<file path="src/rtl/count_sampler_pkg.sv">
// Shared types and helpers for the counter sampler: checker states and the
// wrapping increment used to form the expected next sample.
package count_sampler_pkg;

    localparam int unsigned CNT_MAX_W = 64;

    typedef enum logic [1:0] {
        IDLE   = 2'd0,
        TRACK  = 2'd1,
        RESYNC = 2'd2
    } state_e;

    // Callers truncate the result to their own width, which gives the modulo wrap.
    function automatic logic [CNT_MAX_W-1:0] next_cnt(input logic [CNT_MAX_W-1:0] v);
        return v + CNT_MAX_W'(1);
    endfunction

endpackage

</file>
<file path="src/rtl/sample_fifo.sv">
// Small sample buffer with a registered head. Pointers carry one extra bit
// so that the full and empty conditions can be told apart.
module sample_fifo #(
    parameter int unsigned WIDTH      = 8,
    parameter int unsigned FIFO_DEPTH = 4
) (
    input  logic             clk,
    input  logic             rst,
    input  logic             push,
    input  logic [WIDTH-1:0] push_data,
    input  logic             pop,
    output logic [WIDTH-1:0] head,
    output logic             empty,
    output logic             full
);

    localparam int unsigned AW = $clog2(FIFO_DEPTH);
    localparam int unsigned PW = AW + 1;

    logic [WIDTH-1:0] mem [FIFO_DEPTH];
    logic [PW-1:0]    wr_ptr;
    logic [PW-1:0]    rd_ptr;
    logic             wr_en;
    logic             rd_en;

    assign empty = (wr_ptr == rd_ptr);
    assign full  = (wr_ptr[AW] != rd_ptr[AW]) && (wr_ptr[AW-1:0] == rd_ptr[AW-1:0]);

    // A push into a full buffer is only accepted when the head leaves in the same cycle.
    assign wr_en = push && (!full || pop);
    assign rd_en = pop && !empty;

    always_ff @(posedge clk) begin
        if (rst) begin
            wr_ptr <= '0;
            rd_ptr <= '0;
            for (int i = 0; i < int'(FIFO_DEPTH); i++) begin
                mem[i] <= '0;
            end
        end else begin
            if (wr_en) begin
                mem[wr_ptr[AW-1:0]] <= push_data;
                wr_ptr              <= wr_ptr + PW'(1);
            end
            if (rd_en) begin
                rd_ptr <= rd_ptr + PW'(1);
            end
        end
    end

    assign head = mem[rd_ptr[AW-1:0]];

endmodule

</file>
<file path="src/rtl/count_sampler.sv">
// Samples an upstream free-running counter every cycle, checks that it steps
// by one (modulo 2^WIDTH), and forwards the samples over valid/ready.
module count_sampler
    import count_sampler_pkg::*;
#(
    parameter int unsigned WIDTH      = 8,
    parameter int unsigned FIFO_DEPTH = 4,
    parameter int unsigned ERR_CNT_W  = 8
) (
    input  logic                 clk,
    input  logic                 rst,
    input  logic [WIDTH-1:0]     cnt_i,
    input  logic                 cnt_vld_i,
    output logic [WIDTH-1:0]     smp_data_o,
    output logic                 smp_vld_o,
    input  logic                 smp_rdy_i,
    output logic                 err_o,
    output logic [ERR_CNT_W-1:0] err_cnt_o,
    output logic                 ovf_o
);

    state_e               state_q;
    state_e               state_d;
    logic [WIDTH-1:0]     exp_q;
    logic [WIDTH-1:0]     exp_d;
    logic                 err_q;
    logic                 err_d;
    logic [ERR_CNT_W-1:0] err_cnt_q;
    logic [ERR_CNT_W-1:0] err_cnt_d;
    logic                 ovf_q;
    logic                 ovf_d;

    logic                 push;
    logic                 pop;
    logic                 fifo_empty;
    logic                 fifo_full;

    assign pop = !fifo_empty && smp_rdy_i;

    // Checker: every valid sample is pushed; only samples after the first are compared.
    always_comb begin
        state_d   = state_q;
        exp_d     = exp_q;
        err_d     = err_q;
        err_cnt_d = err_cnt_q;
        push      = 1'b0;

        if (cnt_vld_i) begin
            push  = 1'b1;
            exp_d = WIDTH'(next_cnt(CNT_MAX_W'(cnt_i)));
            case (state_q)
                IDLE: begin
                    state_d = TRACK;
                end
                TRACK, RESYNC: begin
                    if (cnt_i != exp_q) begin
                        err_d   = 1'b1;
                        state_d = RESYNC;
                        if (err_cnt_q != '1) begin
                            err_cnt_d = err_cnt_q + ERR_CNT_W'(1);
                        end
                    end else begin
                        state_d = TRACK;
                    end
                end
                default: begin
                    state_d = IDLE;
                end
            endcase
        end

        ovf_d = ovf_q | (push && fifo_full && !pop);
    end

    always_ff @(posedge clk) begin
        if (rst) begin
            state_q   <= IDLE;
            exp_q     <= '0;
            err_q     <= 1'b0;
            err_cnt_q <= '0;
            ovf_q     <= 1'b0;
        end else begin
            state_q   <= state_d;
            exp_q     <= exp_d;
            err_q     <= err_d;
            err_cnt_q <= err_cnt_d;
            ovf_q     <= ovf_d;
        end
    end

    sample_fifo #(
        .WIDTH      (WIDTH),
        .FIFO_DEPTH (FIFO_DEPTH)
    ) u_fifo (
        .clk       (clk),
        .rst       (rst),
        .push      (push),
        .push_data (cnt_i),
        .pop       (pop),
        .head      (smp_data_o),
        .empty     (fifo_empty),
        .full      (fifo_full)
    );

    assign smp_vld_o = !fifo_empty;
    assign err_o     = err_q;
    assign err_cnt_o = err_cnt_q;
    assign ovf_o     = ovf_q;

endmodule

</file>
<file path="config.mk">
export PLATFORM = asap7
export DESIGN_NAME = count_sampler
export DESIGN_NICKNAME = d
export VERILOG_FILES = /design/src/rtl/count_sampler_pkg.sv /design/src/rtl/sample_fifo.sv /design/src/rtl/count_sampler.sv
export SDC_FILE = /design/constraint.sdc
export NUM_CORES = 1
export LEC_CHECK = 0
export ABC_AREA = 1
export BUFFER_PORTS_ARGS = -buffer_cell BUFx2_ASAP7_75t_R
export CORE_MARGIN = 2
export CORE_UTILIZATION = 54
export CORNER = BC
export DETAILED_ROUTE_END_ITERATION = 16
export PLACE_DENSITY = 0.78
export SLEW_MARGIN = 20
export SYNTH_ARGS = -nofsm -noshare
export SYNTH_HDL_FRONTEND = slang
export SYNTH_SLANG_ARGS = --single-unit
</file>
<file path="constraint.sdc">
# times in ps, capacitances in fF
create_clock -name clk -period 190 [get_ports clk]
set_input_delay 9.5 -clock clk [delete_from_list [all_inputs] [get_ports clk]]
set_output_delay 9.5 -clock clk [all_outputs]
set_load 2 [all_outputs]
</file>
<file path="asap7_excerpts/config.mk">
# Excerpt of asap7/config.mk
# The design's config.mk overrides what is set with ?=.
export DONT_USE_CELLS          = *x1p*_ASAP7* *xp*_ASAP7*
export DONT_USE_CELLS          += SDF* ICG*
export PLACE_DENSITY ?= 0.60
export MIN_ROUTING_LAYER       ?= M2
export MIN_CLK_ROUTING_LAYER   ?= M4
export MAX_ROUTING_LAYER       ?= M7
</file>
<file path="asap7_excerpts/tech.lef">
# Excerpt of asap7/lef/asap7_tech_1x_201209.lef
LAYER M1
  TYPE ROUTING ;
  DIRECTION VERTICAL ;
  PITCH 0.036 ;
  WIDTH 0.018 ;
END M1
LAYER M2
  TYPE ROUTING ;
  DIRECTION HORIZONTAL ;
  WIDTH 0.018 ;
  PITCH 0.045 0.036 ;
END M2
LAYER M3
  TYPE ROUTING ;
  DIRECTION VERTICAL ;
  PITCH 0.036 ;
  WIDTH 0.018 ;
END M3
LAYER M4
  TYPE ROUTING ;
  DIRECTION HORIZONTAL ;
  PITCH 0.048 ;
  WIDTH 0.024 ;
END M4
LAYER M5
  TYPE ROUTING ;
  DIRECTION VERTICAL ;
  PITCH 0.048 ;
  WIDTH 0.024 ;
END M5
LAYER M6
  TYPE ROUTING ;
  DIRECTION HORIZONTAL ;
  PITCH 0.064 ;
  WIDTH 0.032 ;
END M6
LAYER M7
  TYPE ROUTING ;
  DIRECTION VERTICAL ;
  PITCH 0.064 ;
  WIDTH 0.032 ;
  TYPE ROUTING ;
  DIRECTION VERTICAL ;
END M7
# Excerpt of asap7/lef/asap7sc7p5t_28_R_1x_220121a.lef
SITE asap7sc7p5t
  CLASS CORE ;
  SIZE 0.054 BY 0.270 ;
END asap7sc7p5t
</file>
<file path="asap7_excerpts/setRC.tcl">
# Excerpt of asap7/setRC.tcl
# kohm/um and fF/um, for estimates until the routed wires are extracted.
set_layer_rc -layer M2 -resistance 4.62311E-02 -capacitance 1.84542E-01
set_layer_rc -layer M3 -resistance 3.63251E-02 -capacitance 1.53955E-01
set_layer_rc -layer M4 -resistance 2.03083E-02 -capacitance 1.89434E-01
set_layer_rc -layer M5 -resistance 1.93005E-02 -capacitance 1.71593E-01
set_layer_rc -layer M6 -resistance 1.18619E-02 -capacitance 1.76146E-01
set_layer_rc -layer M7 -resistance 1.25311E-02 -capacitance 1.47030E-01
set_wire_rc -signal -resistance 3.23151E-02 -capacitance 1.73323E-01
set_wire_rc -clock -resistance 5.13971E-02 -capacitance 1.44549E-01
</file>
<file path="asap7_excerpts/cells.lib">
/* Parts of the Liberty data used for synthesis and timing (excerpt, values as in the source). It
   holds, for a selection of cell families, the type with the most total area after synthesis. Some
   cells of the worst setup path after layout are included. Some of that path's arcs have their
   delay table, in full. Units and nominal conditions, the same in each file, are given once. Other
   cells, attributes and tables are omitted. */
/* asap7/lib/NLDM/asap7sc7p5t_AO_RVT_FF_nldm_211120.lib.gz */
library (asap7sc7p5t_AO_RVT_FF_nldm_211120) {
  delay_model : table_lookup;
  capacitive_load_unit (1,ff);
  leakage_power_unit : "1pW";
  time_unit : "1ps";
  voltage_unit : "1V";
  input_threshold_pct_fall : 50;
  input_threshold_pct_rise : 50;
  nom_temperature : 0;
  nom_voltage : 0.77;
  output_threshold_pct_fall : 50;
  output_threshold_pct_rise : 50;
  slew_lower_threshold_pct_fall : 10;
  slew_lower_threshold_pct_rise : 10;
  slew_upper_threshold_pct_fall : 90;
  slew_upper_threshold_pct_rise : 90;
  operating_conditions (PVT_0P77V_0C) {
    process : 1;
    temperature : 0;
    voltage : 0.77;
  }
  lu_table_template (delay_template_7x7_x1) {
    variable_1 : input_net_transition;
    variable_2 : total_output_net_capacitance;
  }
  cell (AO21x1_ASAP7_75t_R) {
    area : 0.08748;
    leakage_power () {
      value : 82.0151;
    }
    pin (Y) {
      direction : output;
      function : "(A1 * A2) + (B)";
      max_capacitance : 46.08;
      timing () {
        related_pin : "A2";
        timing_sense : positive_unate;
        timing_type : combinational;
        cell_fall (delay_template_7x7_x1) {
          index_1 ("5, 10, 20, 40, 80, 160, 320");
          index_2 ("0.72, 1.44, 2.88, 5.76, 11.52, 23.04, 46.08");
          values ( \
            "13.5205, 15.6911, 19.4653, 26.3651, 39.7711, 66.3741, 119.53", \
            "14.8948, 17.0571, 20.8193, 27.7271, 41.1169, 67.7302, 120.902", \
            "17.4909, 19.6835, 23.4778, 30.3877, 43.7983, 70.4115, 123.585", \
            "21.1703, 23.4258, 27.2584, 34.3194, 47.8001, 74.4034, 127.569", \
            "26.5069, 28.8672, 32.8303, 39.9146, 53.4545, 80.2446, 133.423", \
            "34.1768, 36.7735, 40.9373, 48.097, 61.5962, 88.3598, 141.811", \
            "45.7735, 48.6897, 53.2838, 60.7222, 74.4077, 100.927, 154.238" \
          );
        }
      }
    }
    pin (A1) {
      direction : input;
      capacitance : 0.620008;
    }
    pin (A2) {
      direction : input;
      capacitance : 0.634173;
    }
    pin (B) {
      direction : input;
      capacitance : 0.634463;
    }
  }
}
/* asap7/lib/NLDM/asap7sc7p5t_INVBUF_RVT_FF_nldm_220122.lib.gz */
library (asap7sc7p5t_INVBUF_RVT_FF_nldm_211120) {
  lu_table_template (delay_template_7x7_x1) {
    variable_1 : input_net_transition;
    variable_2 : total_output_net_capacitance;
  }
  cell (BUFx2_ASAP7_75t_R) {
    area : 0.0729;
    pin (Y) {
      direction : output;
      function : "A";
      max_capacitance : 92.16;
      timing () {
        related_pin : "A";
        timing_sense : positive_unate;
        timing_type : combinational;
        cell_rise (delay_template_7x7_x1) {
          index_1 ("5, 10, 20, 40, 80, 160, 320");
          index_2 ("1.44, 2.88, 5.76, 11.52, 23.04, 46.08, 92.16");
          values ( \
            "12.833, 15.1458, 19.2469, 27.0069, 42.2618, 72.6543, 133.354", \
            "14.375, 16.6819, 20.7855, 28.5441, 43.7948, 74.1835, 134.892", \
            "17.1077, 19.4002, 23.4934, 31.2509, 46.5124, 76.8973, 137.61", \
            "20.8177, 23.184, 27.2907, 35.1222, 50.3904, 80.7705, 141.482", \
            "25.6039, 28.1015, 32.3042, 40.0777, 55.4388, 85.8452, 146.558", \
            "31.6728, 34.398, 38.8072, 46.5747, 61.8341, 92.0182, 152.527", \
            "38.4882, 41.6179, 46.4592, 54.3858, 69.8277, 100.137, 160.306" \
          );
        }
      }
    }
    pin (A) {
      direction : input;
      capacitance : 0.577042;
    }
  }
  cell (INVx1_ASAP7_75t_R) {
    area : 0.04374;
    leakage_power () {
      value : 32.6162;
    }
    pin (Y) {
      direction : output;
      function : "!A";
      max_capacitance : 46.08;
    }
    pin (A) {
      direction : input;
      capacitance : 0.683716;
    }
  }
}
/* asap7/lib/NLDM/asap7sc7p5t_SIMPLE_RVT_FF_nldm_211120.lib.gz */
library (asap7sc7p5t_SIMPLE_RVT_FF_nldm_250407) {
  cell (NAND2x1_ASAP7_75t_R) {
    area : 0.08748;
    cell_leakage_power : 73.0228;
    leakage_power () {
      value : 73.0228;
    }
    pin (Y) {
      direction : output;
      function : "(!A) + (!B)";
      max_capacitance : 46.08;
    }
    pin (A) {
      direction : input;
      capacitance : 1.07898;
    }
    pin (B) {
      direction : input;
      capacitance : 1.08055;
    }
  }
  cell (XOR2x2_ASAP7_75t_R) {
    area : 0.16038;
    cell_leakage_power : 157.72;
    leakage_power () {
      value : 157.72;
    }
    pin (Y) {
      direction : output;
      function : "(A * !B) + (!A * B)";
      max_capacitance : 92.16;
    }
    pin (A) {
      direction : input;
      capacitance : 0.995826;
    }
    pin (B) {
      direction : input;
      capacitance : 1.08174;
    }
  }
}
/* asap7/lib/NLDM/asap7sc7p5t_SEQ_RVT_FF_nldm_220123.lib */
library (asap7sc7p5t_SEQ_RVT_FF_nldm_220123) {
  cell (DFFHQNx1_ASAP7_75t_R) {
    area : 0.2916;
    leakage_power () {
      value : 150.698;
    }
    pin (QN) {
      direction : output;
      function : "IQN";
      max_capacitance : 46.08;
    }
    pin (CLK) {
      direction : input;
      capacitance : 0.52201;
    }
    pin (D) {
      direction : input;
      capacitance : 0.62135;
    }
    ff (IQN,IQNN) {
      clocked_on : "CLK";
      next_state : "!D";
    }
  }
}
</file>
======== The excerpt's cells in the synthesized netlist ========
cells by type
  cell                           number  total area (sq um)
  DFFHQNx1                       60      17.496
  NAND2x1                        106     9.273
  AO21x1                         43      3.762
  XOR2x2                         20      3.208
  INVx1                          55      2.406
  BUFx2                          13      0.948
  types not in the excerpt (18)  117     13.224
  total                          414     50.316

======== Cell delays on the worst setup path of the routed design ========
Loads are pin plus wire capacitance. Wire resistance can move a delay away from a plain table lookup.
launch
  path type ............................... register to output
  launch clock arrival .................... 45.0 ps
arc by arc
  cell      timing arc  edges         input wire delay (ps)  input transition (ps)  output load (fF)  cell delay (ps)
  DFFHQNx2  CLK -> QN   rise -> fall  0.0                    23.2                   5.95              55.5
  BUFx4f    A -> Y      fall -> fall  0.7                    29.8                   5.75              21.7
  AO21x1    A2 -> Y     fall -> fall  0.6                    11.8                   0.73              15.4
  AO21x1    B -> Y      fall -> fall  0.1                    7.9                    1.13              16.8
  NAND2x1   A -> Y      fall -> rise  0.1                    9.8                    0.77              9.5
  BUFx2     A -> Y      rise -> rise  0.1                    10.3                   2.23              15.6
at the end point
  arrival ................................. 181.2 ps
  data required time ...................... 180.5 ps
  setup slack ............................. -0.7 ps

==> impl_metrics.toml <==
[run_status]
run_status = "finished with violations"
violations = "negative setup slack"

[global_route]
grt_usage_pct = 6.197
overflow = 0
grt_pass1_wl_mm = 1.491
gr-usage-m2_pct = 13.24
grtUsagem4_pct = 1.926
grt_pass1_vias = 3303
grt.busiest_layer = "M2"
grt_max_degree = 27
m3_usage_pct = 12.82

[drt]
drc_errors = 0
drt_iter0_markers = 124
vias = 3451
wl_per_cell_um = 1.657
ant_nets = 0
wl_um = 933
dr.pass1.iters = 3
viasPerCell = 6.130

[sta]
min_period_ps = 190.7
relSlewSlack_pct = 74.99
tns_ps = -0.7500
tightest_slew_ps = 80.04
fmax_mhz = 5242
skew_ps = 3.560
finalMaxSlewViolations = 0
min_period_over_period_pct = 100.4
finalWorstSetupSlack_ps = -0.7500
setup_viol = 1
hold_viol = 0
rsz0062_at_grt = "yes"

[cts]
max-clock-path-buffers = 2
cts_sinks = 60
htreeDepth = 3
cts_tree = "built"
cts.root.buffer_cell = "BUFx2"
clkTransAtPathRegs_ps = 23
clock_latency_ps = 45
cts_buffers = 9

[yosys]
ys.flop_type = "DFFHQNx1"
ys_warn_count = 1
syn_area_um2 = 50.32
ys_top_cells_by_area = "DFFHQNx1 (35%), NAND2x1 (18%), AO21x1 (7.5%)"
synth_top_area_share_pct = 34.77
ys_types = 24
synthesis.nets = 426
synth_area_per_cell_um2 = 0.1215
syn_inst = 414
yosysSeqAreaShare_pct = 34.77
synth.largest_area_cell = "DFFHQNx1"
async_reset_ff_share_pct = 0
ys_seq_elements = 60

[pwr]
p_per_area_nw_per_um2 = 19860
leakage_nw = 40.34
peakVddDrop_v = 0.005615

[setup_path]
crit_fanout = 6
start_kind = "flip-flop"
cp_data_arrival_time_ps = 181
r2r_end = "u_fifo.mem[1][7]"
reg2reg_depth = 10
r2r_setup_slack_ps = 1
critical_path_class = "reg -> out"
critPathCaptureType = "primary output"
r2r_start = "u_fifo.rd_ptr[2]"
required_ps = 181

[hold_path]
min_path_type = "in -> reg"
holdPathStages = 4
min_to = "exp_q[0]"
worstHoldStart = "cnt_i[0]"

[floorplan]
die_h_um = 13.65
start_util_pct = 55.71
io_pins = 31
die_area_um2 = 186.4
rows = 35
core_area_um2 = 90.32
fp.dieW_um = 13.65

[finish]
final_area_um2 = 61.12
nNetsFinal = 501
final_common_cell = "NAND2x1"
fillers = 450
drive_above_1_share_pct = 34.48
final_cell_mix = "NAND2x1 (80), DFFHQNx1 (59), INVx1 (55)"
diodes = 0
area_delta_synth_final_pct = 21.47

[job]
cap_violations = 0

[placed_design]
gp_congestion = 0.5495
hpwl_um = 668.6
place_area_um2 = 55.91
portBuffers = 30
[layout make-up]
cell class / instances / area, µm² / share of cell area [%]
multi-input cells: 281 / 30.37 / 49.69
flip-flops and latches: 60 / 17.51 / 28.65
repair buffers: 80 / 7.086 / 11.59
inverters: 56 / 2.537 / 4.151
well taps: 70 / 2.041 / 3.340
clock buffers: 13 / 1.356 / 2.219
clock inverters: 2 / 0.1750 / 0.2863
repair inverters: 1 / 0.04374 / 0.07156
[worst max path at each step]
| stage | start | endpoint | depth (start not counted) |
|---|---|---|---|
| 5_1_grt | u_fifo.rd_ptr[2] | u_fifo.mem[0][5] | 10 |
| 3_5_place_dp | u_fifo.wr_ptr[2] | u_fifo.mem[0][0] | 10 |
| 4_1_cts | flip-flop | smp_data_o[0] | 5 |
| 6_report | flip-flop | smp_data_o[4] | 5 |
| 2_1_floorplan | u_fifo.rd_ptr[2] | u_fifo.mem[0][0] | 9 |
| 3_3_place_gp | u_fifo.wr_ptr[2] | u_fifo.mem[1][6] | 10 |
[critical path, stage by stage (launching register included)]
cell and delay, ps:
DFFHQNx2 56, BUFx4f 22, AO21x1 15, AO21x1 17
NAND2x1 9, BUFx2 16
[per-layer routing]
metal,routed length (µm),vias to the layer above
M1,-,1449
M3,481,146
M7,0,-
M4,68,32
M2,353,1824
M6,0,0
M5,30,0
[flip-flops by register name (all words and copies together) (netlist names), named ones only]
name           flops
u_fifo.rd_ptr      3
exp_q              8
state_q            2
err_o              1
u_fifo.mem        32
ovf_o              1
err_cnt_o          8
u_fifo.wr_ptr      3
[timing repair]
action,4_1_cts,5_1_grt
gates resized for setup,4,30
setup endpoints to repair,8,35
pin swaps,0,35
hold buffers,17,0
hold endpoints to repair,18,0
setup buffers,0,9
gates cloned,0,2
[cell usage after synthesis, drive strengths merged, types with 6 or more instances]
cell type,count
INV,56
NOR2,18
NAND2,108
AOI21,25
AO21,43
AND4,8
BUF,17
NAND3,10
DFFHQN,60
AND2,6
OR2,9
XOR2,21
OR4,7
OAI21,13
[cell families after synthesis]
group | share of synthesized area [%]
DFF | 34.77
AOI/OAI and AO/OA | 17.10
and+or+nand+nor | 32.25
buffers and inverters | 7.882
xor gates and xnor gates | 7.998
[metrics by stage]
stage	instances	setup WS, ps	hold WS (ps)	utilization (%)	total power [mW]
2_1_floorplan	414	-16.53	9.702	-	0.7814
3_3_place_gp	520	4.967	26.48	61.90	0.8419
3_5_place_dp	520	3.054	26.74	61.90	0.8452
4_1_cts	552	0.3843	0.6819	65.07	1.190
5_1_grt	563	-7.235	0.2755	67.67	1.247
6_report	563	-0.7500	1.663	67.67	1.214
[where the power goes]
group          internal (mW)  switching [mW]
logic                  0.157           0.177
clock network          0.166           0.184
registers              0.510          0.0193
No activity file was read; power rests on OpenSTA's default activity.
